==> config.mk <==
export PLATFORM = asap7
export DESIGN_NAME = ldpc_dvb_dec_sort_sched
export DESIGN_NICKNAME = d
export VERILOG_FILES = /design/src/rtl/ldpc_dvb_dec_types.sv /design/src/rtl/ldpc_dvb_dec_strb_delay.sv /design/src/rtl/ldpc_dvb_dec_sort_sched.sv
export SDC_FILE = /design/constraint.sdc
export NUM_CORES = 1
export LEC_CHECK = 0
export BUFFER_PORTS_ARGS = -buffer_cell BUFx3_ASAP7_75t_R
export CAP_MARGIN = 20
export CORE_MARGIN = 2
export CORE_UTILIZATION = 35
export CORNER = TC
export CTS_BUF_LIST = BUFx16f_ASAP7_75t_R
export DETAILED_ROUTE_END_ITERATION = 16
export SLEW_MARGIN = 10
export SYNTH_ARGS = -nofsm -noshare
export SYNTH_HDL_FRONTEND = slang
export SYNTH_SLANG_ARGS = --single-unit
==> constraint.sdc <==
# times in ps, capacitances in fF
create_clock -name iclk -period 401 [get_ports iclk]
set_clock_uncertainty 10 [all_clocks]
set_input_delay 40.1 -clock iclk [delete_from_list [all_inputs] [get_ports iclk]]
set_output_delay 40.1 -clock iclk [all_outputs]
set_load 5 [all_outputs]
==> src/rtl/ldpc_dvb_dec_types.sv <==
// Shared types for the DVB-S2 LDPC decoder sort scheduler slice.
// Strobe bundle, minimum-column type and scheduler state encoding.
package ldpc_dvb_dec_types;

    localparam int cCOL_W = 5;

    typedef logic [cCOL_W-1:0] vn_min_col_t;

    typedef struct packed {
        logic sop;
        logic eop;
    } strb_t;

    typedef enum logic [2:0] {
        ST_IDLE,
        ST_INIT,
        ST_ROW,
        ST_DRAIN,
        ST_CHECK,
        ST_DONE
    } sched_state_t;

endpackage

==> src/rtl/ldpc_dvb_dec_strb_delay.sv <==
// Delays the sort-engine strobes so they meet the vnode memory read data.
// Clock-enable gated; a frozen clock never duplicates or drops a strobe.
module ldpc_dvb_dec_strb_delay
    import ldpc_dvb_dec_types::*;
#(
    parameter int pLAT = 2
) (
    input  logic  iclk,
    input  logic  ireset,
    input  logic  iclkena,
    input  logic  ival,
    input  strb_t istrb,
    input  logic  imask,
    output logic  oval,
    output strb_t ostrb,
    output logic  omask
);

    typedef struct packed {
        logic  val;
        strb_t strb;
        logic  mask;
    } dly_t;

    dly_t sr [pLAT];

    always_ff @(posedge iclk or posedge ireset) begin
        if (ireset) begin
            for (int i = 0; i < pLAT; i++) begin
                sr[i] <= '0;
            end
        end else if (iclkena) begin
            sr[0] <= {ival, istrb, imask};
            for (int i = 1; i < pLAT; i++) begin
                sr[i] <= sr[i-1];
            end
        end
    end

    assign oval  = sr[pLAT-1].val;
    assign ostrb = sr[pLAT-1].strb;
    assign omask = sr[pLAT-1].mask;

endmodule

==> src/rtl/ldpc_dvb_dec_sort_sched.sv <==
// Row/iteration scheduler feeding the serial min-sum sort engine.
// Walks rows column by column and decides continue/early-stop/limit per iteration.
module ldpc_dvb_dec_sort_sched
    import ldpc_dvb_dec_types::*;
#(
    parameter int pROW_W   = 8,
    parameter int pCOL_W   = 5,
    parameter int pITER_W  = 6,
    parameter int pMEM_LAT = 2
) (
    input  logic               iclk,
    input  logic               ireset,
    input  logic               iclkena,
    input  logic               istart,
    input  logic [pROW_W-1:0]  irow_num_m1,
    input  logic [pITER_W-1:0] iiter_max_m1,
    input  logic [pCOL_W-1:0]  irow_deg_m1,
    input  logic               ipunct,
    output logic               osort_start,
    output logic [pROW_W-1:0]  orow_addr,
    output logic [pCOL_W-1:0]  ocol_addr,
    output logic               ordena,
    output logic               oval,
    output logic               osop,
    output logic               oeop,
    output logic               ovmask,
    input  logic               isort_val,
    input  logic               idecfail,
    output logic               obusy,
    output logic               odone,
    output logic               oearly,
    output logic [pITER_W-1:0] oiter_m1
);

    sched_state_t       state;
    logic [pROW_W-1:0]  row;
    logic [pROW_W-1:0]  row_num_m1;
    logic [pROW_W:0]    rows;
    logic [pROW_W:0]    res_cnt;
    logic [pCOL_W-1:0]  col;
    logic [pCOL_W-1:0]  deg;
    logic [pCOL_W-1:0]  deg_cur;
    logic [pITER_W-1:0] iter;
    logic [pITER_W-1:0] iter_max_m1;
    logic               rd;
    logic               sop;
    logic               eop;
    logic               res_sat;
    logic               res_en;
    strb_t              strb_in;
    strb_t              strb_out;

    // The degree table is only valid for the new row at column 0
    assign deg_cur = (col == '0) ? irow_deg_m1 : deg;
    assign sop     = (col == '0);
    assign eop     = (col == deg_cur);
    assign rd      = (state == ST_ROW);
    assign res_sat = &res_cnt;
    assign res_en  = isort_val && !res_sat &&
                     (state == ST_ROW || state == ST_DRAIN);

    assign ordena    = rd;
    assign orow_addr = row;
    assign ocol_addr = col;

    always_ff @(posedge iclk or posedge ireset) begin
        if (ireset) begin
            state       <= ST_IDLE;
            row         <= '0;
            row_num_m1  <= '0;
            rows        <= '0;
            res_cnt     <= '0;
            col         <= '0;
            deg         <= '0;
            iter        <= '0;
            iter_max_m1 <= '0;
            osort_start <= 1'b0;
            obusy       <= 1'b0;
            odone       <= 1'b0;
            oearly      <= 1'b0;
            oiter_m1    <= '0;
        end else if (iclkena) begin
            osort_start <= 1'b0;
            odone       <= 1'b0;
            if (res_en) begin
                res_cnt <= res_cnt + (pROW_W+1)'(1);
            end
            unique case (state)
                ST_IDLE: begin
                    if (istart) begin
                        row_num_m1  <= irow_num_m1;
                        rows        <= {1'b0, irow_num_m1} + (pROW_W+1)'(1);
                        iter_max_m1 <= iiter_max_m1;
                        iter        <= '0;
                        obusy       <= 1'b1;
                        osort_start <= 1'b1;
                        state       <= ST_INIT;
                    end
                end
                ST_INIT: begin
                    row     <= '0;
                    col     <= '0;
                    res_cnt <= '0;
                    state   <= ST_ROW;
                end
                ST_ROW: begin
                    if (col == '0) begin
                        deg <= irow_deg_m1;
                    end
                    if (eop) begin
                        col <= '0;
                        if (row == row_num_m1) begin
                            state <= ST_DRAIN;
                        end else begin
                            row <= row + pROW_W'(1);
                        end
                    end else begin
                        col <= col + pCOL_W'(1);
                    end
                end
                ST_DRAIN: begin
                    if (res_cnt == rows) begin
                        state <= ST_CHECK;
                    end
                end
                ST_CHECK: begin
                    if (!idecfail || iter == iter_max_m1) begin
                        state    <= ST_DONE;
                        odone    <= 1'b1;
                        obusy    <= 1'b0;
                        oearly   <= !idecfail;
                        oiter_m1 <= iter;
                    end else begin
                        iter        <= iter + pITER_W'(1);
                        osort_start <= 1'b1;
                        state       <= ST_INIT;
                    end
                end
                ST_DONE: begin
                    state <= ST_IDLE;
                end
                default: begin
                    state <= ST_IDLE;
                end
            endcase
        end
    end

    assign strb_in = '{sop: sop, eop: eop};

    ldpc_dvb_dec_strb_delay #(
        .pLAT (pMEM_LAT)
    ) u_dly (
        .iclk    (iclk),
        .ireset  (ireset),
        .iclkena (iclkena),
        .ival    (rd),
        .istrb   (strb_in),
        .imask   (ipunct & rd),
        .oval    (oval),
        .ostrb   (strb_out),
        .omask   (ovmask)
    );

    assign osop = strb_out.sop;
    assign oeop = strb_out.eop;

endmodule

==> results of run 1 <==
[final cells by class]
class                   instances  area, um^2
tie cells                      77       3.368
inverters                      45       2.012
fillers                       917       99.96
clock buffers                   9       2.887
flip-flops and latches         77       29.19
well taps                      98       2.858
multi-input cells             283       30.76
repair buffers                 61       5.511
clock inverters                 7      0.6269
[power groups by stage]
stage	clock network [mW]	logic, mW	registers [mW]
final	0.270	0.531	0.425
after global routing	0.281	0.556	0.433
after CTS	0.274	0.534	0.426
after detailed placement	0	0.532	0.430
after global placement	0	0.527	0.429
after floorplan	0	0.469	0.412
[cells by family (layout without fill, tap and decap cells)]
logic type             Yosys count  in the layout  share of synthesized area [%]
buffers and inverters           62            122                          5.511
AND/OR/NAND/NOR                138            138                          20.69
XOR/XNOR                        32             32                          8.083
flip-flops                      77             77                          45.97
AO/OA/AOI/OAI                  113            113                          19.68
other                            1             77                        0.06889
[sequential cells by signal (all words and copies together) (netlist names), 4 cells and up]
name,cells
deg,5
iter,6
iter_max_m1,6
ocol_addr,5
oiter_m1,6
orow_addr,8
res_cnt,9
row_num_m1,8
rows,9
u_dly.sr,4
[final timing paths]
path                            slack (ps)                       end  cells after the start
worst max-delay path                    33  orow_addr[1]$_DFFE_PP0P_                      7
worst min-delay path                     5        deg[4]$_DFFE_PP0P_                      2
worst max register to register          33  orow_addr[1]$_DFFE_PP0P_                      7
worst min register to register          49         obusy$_DFFE_PP0P_                      1
max in group asynchronous              243       iter[0]$_DFFE_PP0P_                      3
min in group asynchronous               21   u_dly.omask$_DFFE_PP0P_                      2
[stage by stage]
step | util (%) | power, mW | setup slack, ps | hold WS [ps]
2_1_floorplan | - | 0.8817 | 46.43 | 38.00
5_1_grt | 43.58 | 1.270 | 23.42 | 1.276
3_3_place_gp | 41.60 | 0.9560 | 41.76 | 49.01
3_5_place_dp | 41.60 | 0.9614 | 38.34 | 49.93
6_report | 43.58 | 1.227 | 33.19 | 4.695
4_1_cts | 43.58 | 1.234 | 35.03 | 2.565
[Yosys cell counts (2+ instances only)]
master,number
AND3x1,27
OR4x1,10
OR2x2,5
AND4x1,5
NOR3x1,3
AO21x1,25
AND2x2,12
AO32x1,3
BUFx2,15
INVx1,43
AOI21x1,12
OAI21x1,12
OA21x2,40
DFFASRHQNx1,77
OA211x2,4
AO22x1,6
XOR2x2,26
XNOR2x2,6
NOR2x1,19
OR3x1,10
NAND2x1,40
AOI221x1,3
AO221x2,3
INVx2,2
[cells in the final DEF (no fill, tap or decap), types with 3 or more instances in the layout]
cell type | synthesis | layout
OR2x2 | 5 | 5
AND4x1 | 5 | 5
AO21x1 | 25 | 25
OA211x2 | 4 | 4
XOR2x2 | 26 | 26
BUFx6f | 1 | 3
AND2x2 | 12 | 12
NOR2x1 | 19 | 19
BUFx16f | 0 | 9
AO32x1 | 3 | 3
AND3x1 | 27 | 27
TIEHIx1 | 1 | 77
OA21x2 | 40 | 40
AO221x2 | 3 | 3
OR4x1 | 10 | 10
BUFx3 | 0 | 58
NAND2x1 | 40 | 40
INVx1 | 43 | 42
NOR3x1 | 3 | 3
OAI21x1 | 12 | 12
AOI21x1 | 12 | 12
DFFASRHQNx1 | 77 | 77
AO22x1 | 6 | 6
OR3x1 | 10 | 10
XNOR2x2 | 6 | 6
AOI221x1 | 3 | 3
INVx2 | 2 | 4
INVx5 | 0 | 4
[metal layers]
| metal | share of wire, % | GRT usage (%) | vias up |
|---|---|---|---|
| M1 | - | - | 1622 |
| M7 | 0 | 0 | - |
| M4 | 7.9 | 2.198 | 46 |
| M6 | 0 | 0 | 0 |
| M3 | 50 | 10.54 | 199 |
| M2 | 38 | 11.11 | 2499 |
| M5 | 4.4 | 1.641 | 0 |
==> run metrics, run 1 <==
Internal 0.7695 mW; M2 WL 487 um; YS warnings 1; total die area 305.2 um^2; routed wl M4 101 um; largest net degree at the start of global routing 42; ANT cells 0; Largest stage delay, worst path 73 ps; Max Clk Rate 2719 MHz; clock edge transition at the registers on the reported setup and hold paths 12 ps; CTS tree done; Sw Ratio 37.26%; Ports 54; die width 17.47 um; Nets 580; Hold Buf Count CTS 0; total gr overflow 0; first-pass GRT wire length 2037 um; Die Y 17.47 um; Layout Cells excl Fill 657; Mapped Avg Cell Area 0.1501 um^2; post-cts sizing count 0; Gate power share 43.3%; row cnt 49; GPL Wtd Cong 0.5294; clock sinks 77; Max-slew headroom 41.30%; Top FF cell, synth DFFASRHQNx1; clock root cell BUFx16f; worst-case clock buffer depth 2; # setup viols final 0; Placed Cells incl. Taps 641; Hold Fails Final Rpt 0; Cells after Synth 423; worst r2r src ocol_addr[4]$_DFFE_PP0P_; setup TNS 0 ps; Critical Path RT 433 ps; synthesized area 63.50 um^2; DRT iter0 DRCs 125; CP Class reg -> reg; Setup crit start kind register; period utilisation layout 91.72%; CP Data Arrival Time 400 ps; GRT Resource Usage Total 5.227%; Worst-Margin Slew 187.8 ps; Slowest-stage cell, CP DFFASRHQNx1; CP Max Fanout 12; WL/cell 1.953 um; final instance area 77.22 um^2; Clk pwr share 22.0%; setup bufs post-CTS 0; max-cap violations 0; async set-or-reset flop fraction in the synthesized netlist 100.0%; Worst Hold Launch irow_deg_m1[4]; Critical Path Source ocol_addr[4]$_DFFE_PP0P_; Synth area leader DFFASRHQNx1; Yosys reg bits 77; critical path, cell by cell AND5x2 > NOR3x1 > AO221x2 > OR5x1 > BUFx3 > AO22x1 > AO22x2; routed vias 4366; Final min period 367.8 ps; Initial Util 35.84%; VDD IR max 3.804 mV; area of the core 177.2 um^2; top post-synthesis cells by area DFFASRHQNx1 46%, XOR2x2 6.6%, OA21x2 6.4%; Pre-antenna DRT Iters 4; hpwl dp 983.2 um; area grow syn2layout 21.61%; Seq/Total Area, Yosys 45.97%; WL M3 637 um; status complete, no violations; placed cell area 73.70 um^2; CTS H-tree lvls 3; Synth top area share 45.97%; delay-heaviest family, CP simple AND/OR/NAND/NOR gates; Num CTS Buffers 9; PortBufs 53; CP endpoint kind register; max-slew violations 0; post-synth cell types 39; vias in the first global route 3913; sequential share of power 34.7%; DRC 0; CP Buf/Inv Count 1; cell area power density 15880 mW/mm^2; share of cells above drive strength 1 32.74%; Leakage 55.13 nW; Routed WL 1283 um; Final ANT Viol Nets 0; Hold Path Class in -> reg; RSZ-0062 raised after global routing false; net switching power 0.4570 mW; Clock Latency Late Sink 49 ps; vias per cell 6.645
No activity file was read; power rests on OpenSTA's default activity.
==> run 2, diff against run 1 <==
==> constraint.sdc (replaced) <==
# times in ps, capacitances in fF
create_clock -name iclk -period 401 [get_ports iclk]
set_clock_uncertainty 10 [all_clocks]
set_input_delay 60.15 -clock iclk [delete_from_list [all_inputs] [get_ports iclk]]
set_output_delay 60.15 -clock iclk [all_outputs]
set_load 5 [all_outputs]
==> run metrics, run 2 (same netlist as run 1, synthesis figures left out) <==
CP Buf/Inv Count 1; Final ANT Viol Nets 0; delay-heaviest family, CP simple AND/OR/NAND/NOR gates; cell area power density 15800 mW/mm^2; Hold Buf Count CTS 0; CP endpoint kind register; Largest stage delay, worst path 73 ps; WL/cell 1.925 um; row cnt 49; first-pass GRT wire length 2027 um; Leakage 54.93 nW; DRT iter0 DRCs 156; max-cap violations 0; critical path, cell by cell AND5x2 > NOR3x1 > AO221x2 > OR5x1 > BUFx3 > AO22x1 > AO22x2; CP Class reg -> reg; Num CTS Buffers 9; CTS tree done; clock sinks 77; Pre-antenna DRT Iters 3; Ports 54; Slowest-stage cell, CP DFFASRHQNx1; status complete, no violations; Final min period 370.0 ps; routed vias 4244; RR Endpoint orow_addr[1]$_DFFE_PP0P_; Nets 580; clock edge transition at the registers on the reported setup and hold paths 12 ps; RSZ-0062 raised after global routing false; Max-slew headroom 61.83%; ANT cells 0; worst reg-to-reg setup slack 31 ps; largest net degree at the start of global routing 53; total gr overflow 0; vias in the first global route 3971; vias per cell 6.460; GPL Wtd Cong 0.5313; clock root cell BUFx16f; Hold Path Class in -> async; Top Registers res_cnt x9, rows x9; worst-case clock buffer depth 2; die width 17.47 um; Final Util 43.52%; total die area 305.2 um^2; worst setup margin 30.98 ps; pre-CTS setup slack 38.06 ps; VDD IR max 3.966 mV; worst r2r src ocol_addr[4]$_DFFE_PP0P_; Critical Path RT 432 ps; commonest cells after routing, fill and taps aside 77 x DFFASRHQNx1, 77 x TIEHIx1, 58 x BUFx3; hpwl dp 975 um; DRC 0; CP Max Fanout 12; PortBufs 53; CTS H-tree lvls 3; Clock Latency Late Sink 49 ps; # setup viols final 0; max-slew violations 0; CP Data Arrival Time 401 ps; period utilisation layout 92.27%; GRT Resource Usage Total 5.174%; Die Y 17.47 um; Design Power 1.218 mW; post-cts sizing count 0; Max Clk Rate 2703 MHz; Initial Util 35.84%; Filler Cell Count 888; area grow syn2layout 21.42%; share of cells above drive strength 1 32.74%; setup bufs post-CTS 0; area of the core 177.2 um^2; worst-case reg-to-reg path depth 7; Hold Fails Final Rpt 0; Routed WL 1265 um; Worst-Margin Slew 122.2 ps; Setup crit start kind register; setup TNS 0 ps
## run 2: changes by cell type in the layout (fill, tap and decap cells not counted)
cell	previous run	this run
INVx5	4	1
INVx3	1	2
INVx2	4	6
## run 2: stage by stage
step	std cells	cell area, um^2	hold slack (ps)
final	657	77.10	23.66
after global routing	657	77.10	22.45
after CTS	657	77.10	22.85
after detailed placement	641	73.70	48.74
after global placement	641	73.70	48.53
after floorplan	499	66.82	45.07
## run 2: final cells by class
class	instances	area (um^2)	area share, %
multi-input combinational	283	30.76	39.90
sequential	77	29.19	37.86
timing repair buffer	61	5.511	7.148
tie	77	3.368	4.368
clock buffer	9	2.887	3.744
tap	98	2.858	3.707
inverter	45	2.012	2.610
clock inverter	7	0.5103	0.6619
## run 2: where the power goes
| group | internal [mW] | total (mW) | leakage, nW | switching, mW |
|---|---|---|---|---|
| sequential | 0.331 | 0.426 | 13.0 | 0.0947 |
| clock | 0.160 | 0.262 | 5.14 | 0.102 |
| combinational | 0.276 | 0.530 | 36.8 | 0.254 |
## run 2: worst register-to-register path, stage by stage, from the launching register on
cell and delay, ps:
DFFASRHQNx1 73, AND5x2 69, NOR3x1 33, AO221x2 40
OR5x1 51, BUFx3 29, AO22x1 29, AO22x2 26
## run 2: per-layer routing
metal  up-vias  routed length [um]  global-route usage [%]
M3         182                 632                   10.49
M4          47                  89                   2.082
M5           0                  55                   1.694
M1        1622                   -                       -
M7           -                   0                       0
M2        2393                 487                   10.96
M6           0                   0                       0
## run 2: worst max path at each step
stage	start	end	slack (ps)	cells after the start
after CTS	ocol_addr[4]$_DFFE_PP0P_	orow_addr[1]$_DFFE_PP0P_	34	7
final	ocol_addr[4]$_DFFE_PP0P_	orow_addr[1]$_DFFE_PP0P_	31	7
after global placement	ocol_addr[4]$_DFFE_PP0P_	orow_addr[1]$_DFFE_PP0P_	41	7
after floorplan	ocol_addr[2]$_DFFE_PP0P_	orow_addr[3]$_DFFE_PP0P_	46	8
after global routing	ocol_addr[4]$_DFFE_PP0P_	orow_addr[1]$_DFFE_PP0P_	24	7
after detailed placement	ocol_addr[4]$_DFFE_PP0P_	orow_addr[1]$_DFFE_PP0P_	38	7
==> run 3, diff against run 2 <==
- CORE_UTILIZATION: 35 -> 50
- PLACE_DENSITY: not set -> 0.71
==> run metrics, run 3 (same netlist as run 1, synthesis figures left out) <==
# setup viols final 0; area of the multi-input gates 30.76 um^2; Critical Path RT 430 ps; largest net degree at the start of global routing 44; share of cells above drive strength 1 33.10%; max-cap violations 0; WL M3 589 um; GPL Wtd Cong 0.5866; Hold Path Class in -> reg; WL/cell 1.910 um; Num CTS Buffers 9; Ports 54; GRT Resource Usage Total 6.596%; CP Data Arrival Time 401 ps; Min Hold Slack 23.43 ps; Clock Latency Late Sink 48 ps; CP Buf/Inv Count 1; row cnt 41; CTS H-tree lvls 3; hpwl dp 956.7 um; area of the core 123.7 um^2; Clk pwr share 21.9%; Internal 0.7732 mW; ANT cells 0; worst r2r src ocol_addr[3]$_DFFE_PP0P_; post-cts sizing count 0; total die area 233.1 um^2; routed vias 4330; Die Y 15.27 um; worst-case clock buffer depth 2; status complete, no violations; vias per cell 6.724; CP Class reg -> reg; Largest stage delay, worst path 71 ps; DRT iter0 DRCs 80; Filler Cell Count 681; VDD IR max 8.271 mV; sequential share of power 34.3%; Nets 583; Worst-Margin Slew 160.3 ps; worst-case reg-to-reg path depth 7; Slowest-stage cell, CP DFFASRHQNx1; CP Depth 7; Final min period 372.0 ps; Critical Path Source ocol_addr[3]$_DFFE_PP0P_; PortBufs 53; Final ANT Viol Nets 0; Leakage 55.19 nW; Hold Fails Final Rpt 0; CP endpoint kind register; Reg area 29.19 um^2; DRC 0; die width 15.27 um; area grow syn2layout 21.10%; Gate power share 43.9%; total gr overflow 0; Initial Util 51.31%; clock root cell BUFx16f; Hold Buf Count CTS 0; delay-heaviest family, CP simple AND/OR/NAND/NOR gates; vias in the first global route 3902; clock sinks 77; Max-slew headroom 49.91%; clock edge transition at the registers on the reported setup and hold paths 12 ps; RR Endpoint orow_addr[6]$_DFFE_PP0P_; worst reg-to-reg setup slack 29 ps; critical path, cell by cell AND5x2 > NOR3x1 > AO221x2 > OR5x1 > BUFx3 > AO22x1 > AO21x1; RSZ-0062 raised after global routing false; cell area power density 16020 mW/mm^2; first-pass GRT wire length 1981 um; Max Clk Rate 2688 MHz; net switching power 0.4586 mW; Setup crit end orow_addr[6]$_DFFE_PP0P_; CTS tree done; period utilisation layout 92.78%; commonest cells after routing, fill and taps aside 77 x DFFASRHQNx1, 77 x TIEHIx1, 63 x BUFx3; CP Max Fanout 12; Top Registers res_cnt x9, rows x9; setup TNS 0 ps; Routed WL 1230 um; M2 WL 475 um; Setup crit start kind register; Design Power 1.232 mW; routed wl M4 112 um; Pre-antenna DRT Iters 3; setup bufs post-CTS 0; Sw Ratio 37.23%; max-slew violations 0
run 3: changes by cell type in the layout (fill, tap and decap cells not counted), sizes merged:
cell	change
BUF	+3
run 3: how the worst min path moves through the flow:
stage                            from                    endpoint  cells after the start
floorplan           obusy$_DFFE_PP0P_           obusy$_DFFE_PP0P_                      1
global placement    odone$_DFFE_PP0P_           odone$_DFFE_PP0P_                      1
detailed placement  odone$_DFFE_PP0P_           odone$_DFFE_PP0P_                      1
CTS                   iiter_max_m1[2]  iter_max_m1[2]$_DFFE_PP0P_                      2
global route           irow_deg_m1[2]          deg[2]$_DFFE_PP0P_                      2
finish                 irow_deg_m1[4]          deg[4]$_DFFE_PP0P_                      2
run 3: routing by layer:
layer | up-vias | global-route usage, % | share of wire (%)
M3 | 243 | 12.49 | 48
M7 | - | 0 | 0
M4 | 43 | 2.135 | 9.1
M1 | 1628 | - | -
M2 | 2416 | 15.22 | 39
M5 | 0 | 2.596 | 4.1
M6 | 0 | 0 | 0
run 3: area by class of cell:
class / instances / area share [%]
multi-input cells: 283 / 40.01
clock buffers: 9 / 3.754
tie cells: 77 / 4.380
repair buffers: 64 / 7.357
flip-flops and latches: 77 / 37.96
well taps: 82 / 3.110
clock inverters: 7 / 0.8153
inverters: 45 / 2.617
run 3: metrics by stage:
| step | area, um^2 | instances | worst slack (ps) | util (%) |
|---|---|---|---|---|
| global placement | 73.38 | 628 | 41.28 | 59.30 |
| global route | 76.89 | 644 | 21.20 | 62.14 |
| finish | 76.89 | 644 | 28.97 | 62.14 |
| floorplan | 66.82 | 499 | 46.43 | - |
| detailed placement | 73.38 | 628 | 33.69 | 59.30 |
| CTS | 76.89 | 644 | 30.05 | 62.14 |
run 3: worst reg2reg max path, delay by kind of cell, from the launching register on:
kind | cells | stage delay [ps]
AOI/OAI and AO/OA | 3 | 89
buffers and inverters | 1 | 31
DFF | 1 | 71
and+or+nand+nor | 3 | 162
run 3: power by group through the flow:
stage / sequential (mW) / combinational, mW / clock [mW]
6_report: 0.422 / 0.540 / 0.269
2_1_floorplan: 0.412 / 0.469 / 0
3_3_place_gp: 0.423 / 0.534 / 0
3_5_place_dp: 0.425 / 0.542 / 0
4_1_cts: 0.422 / 0.542 / 0.271
5_1_grt: 0.429 / 0.566 / 0.279
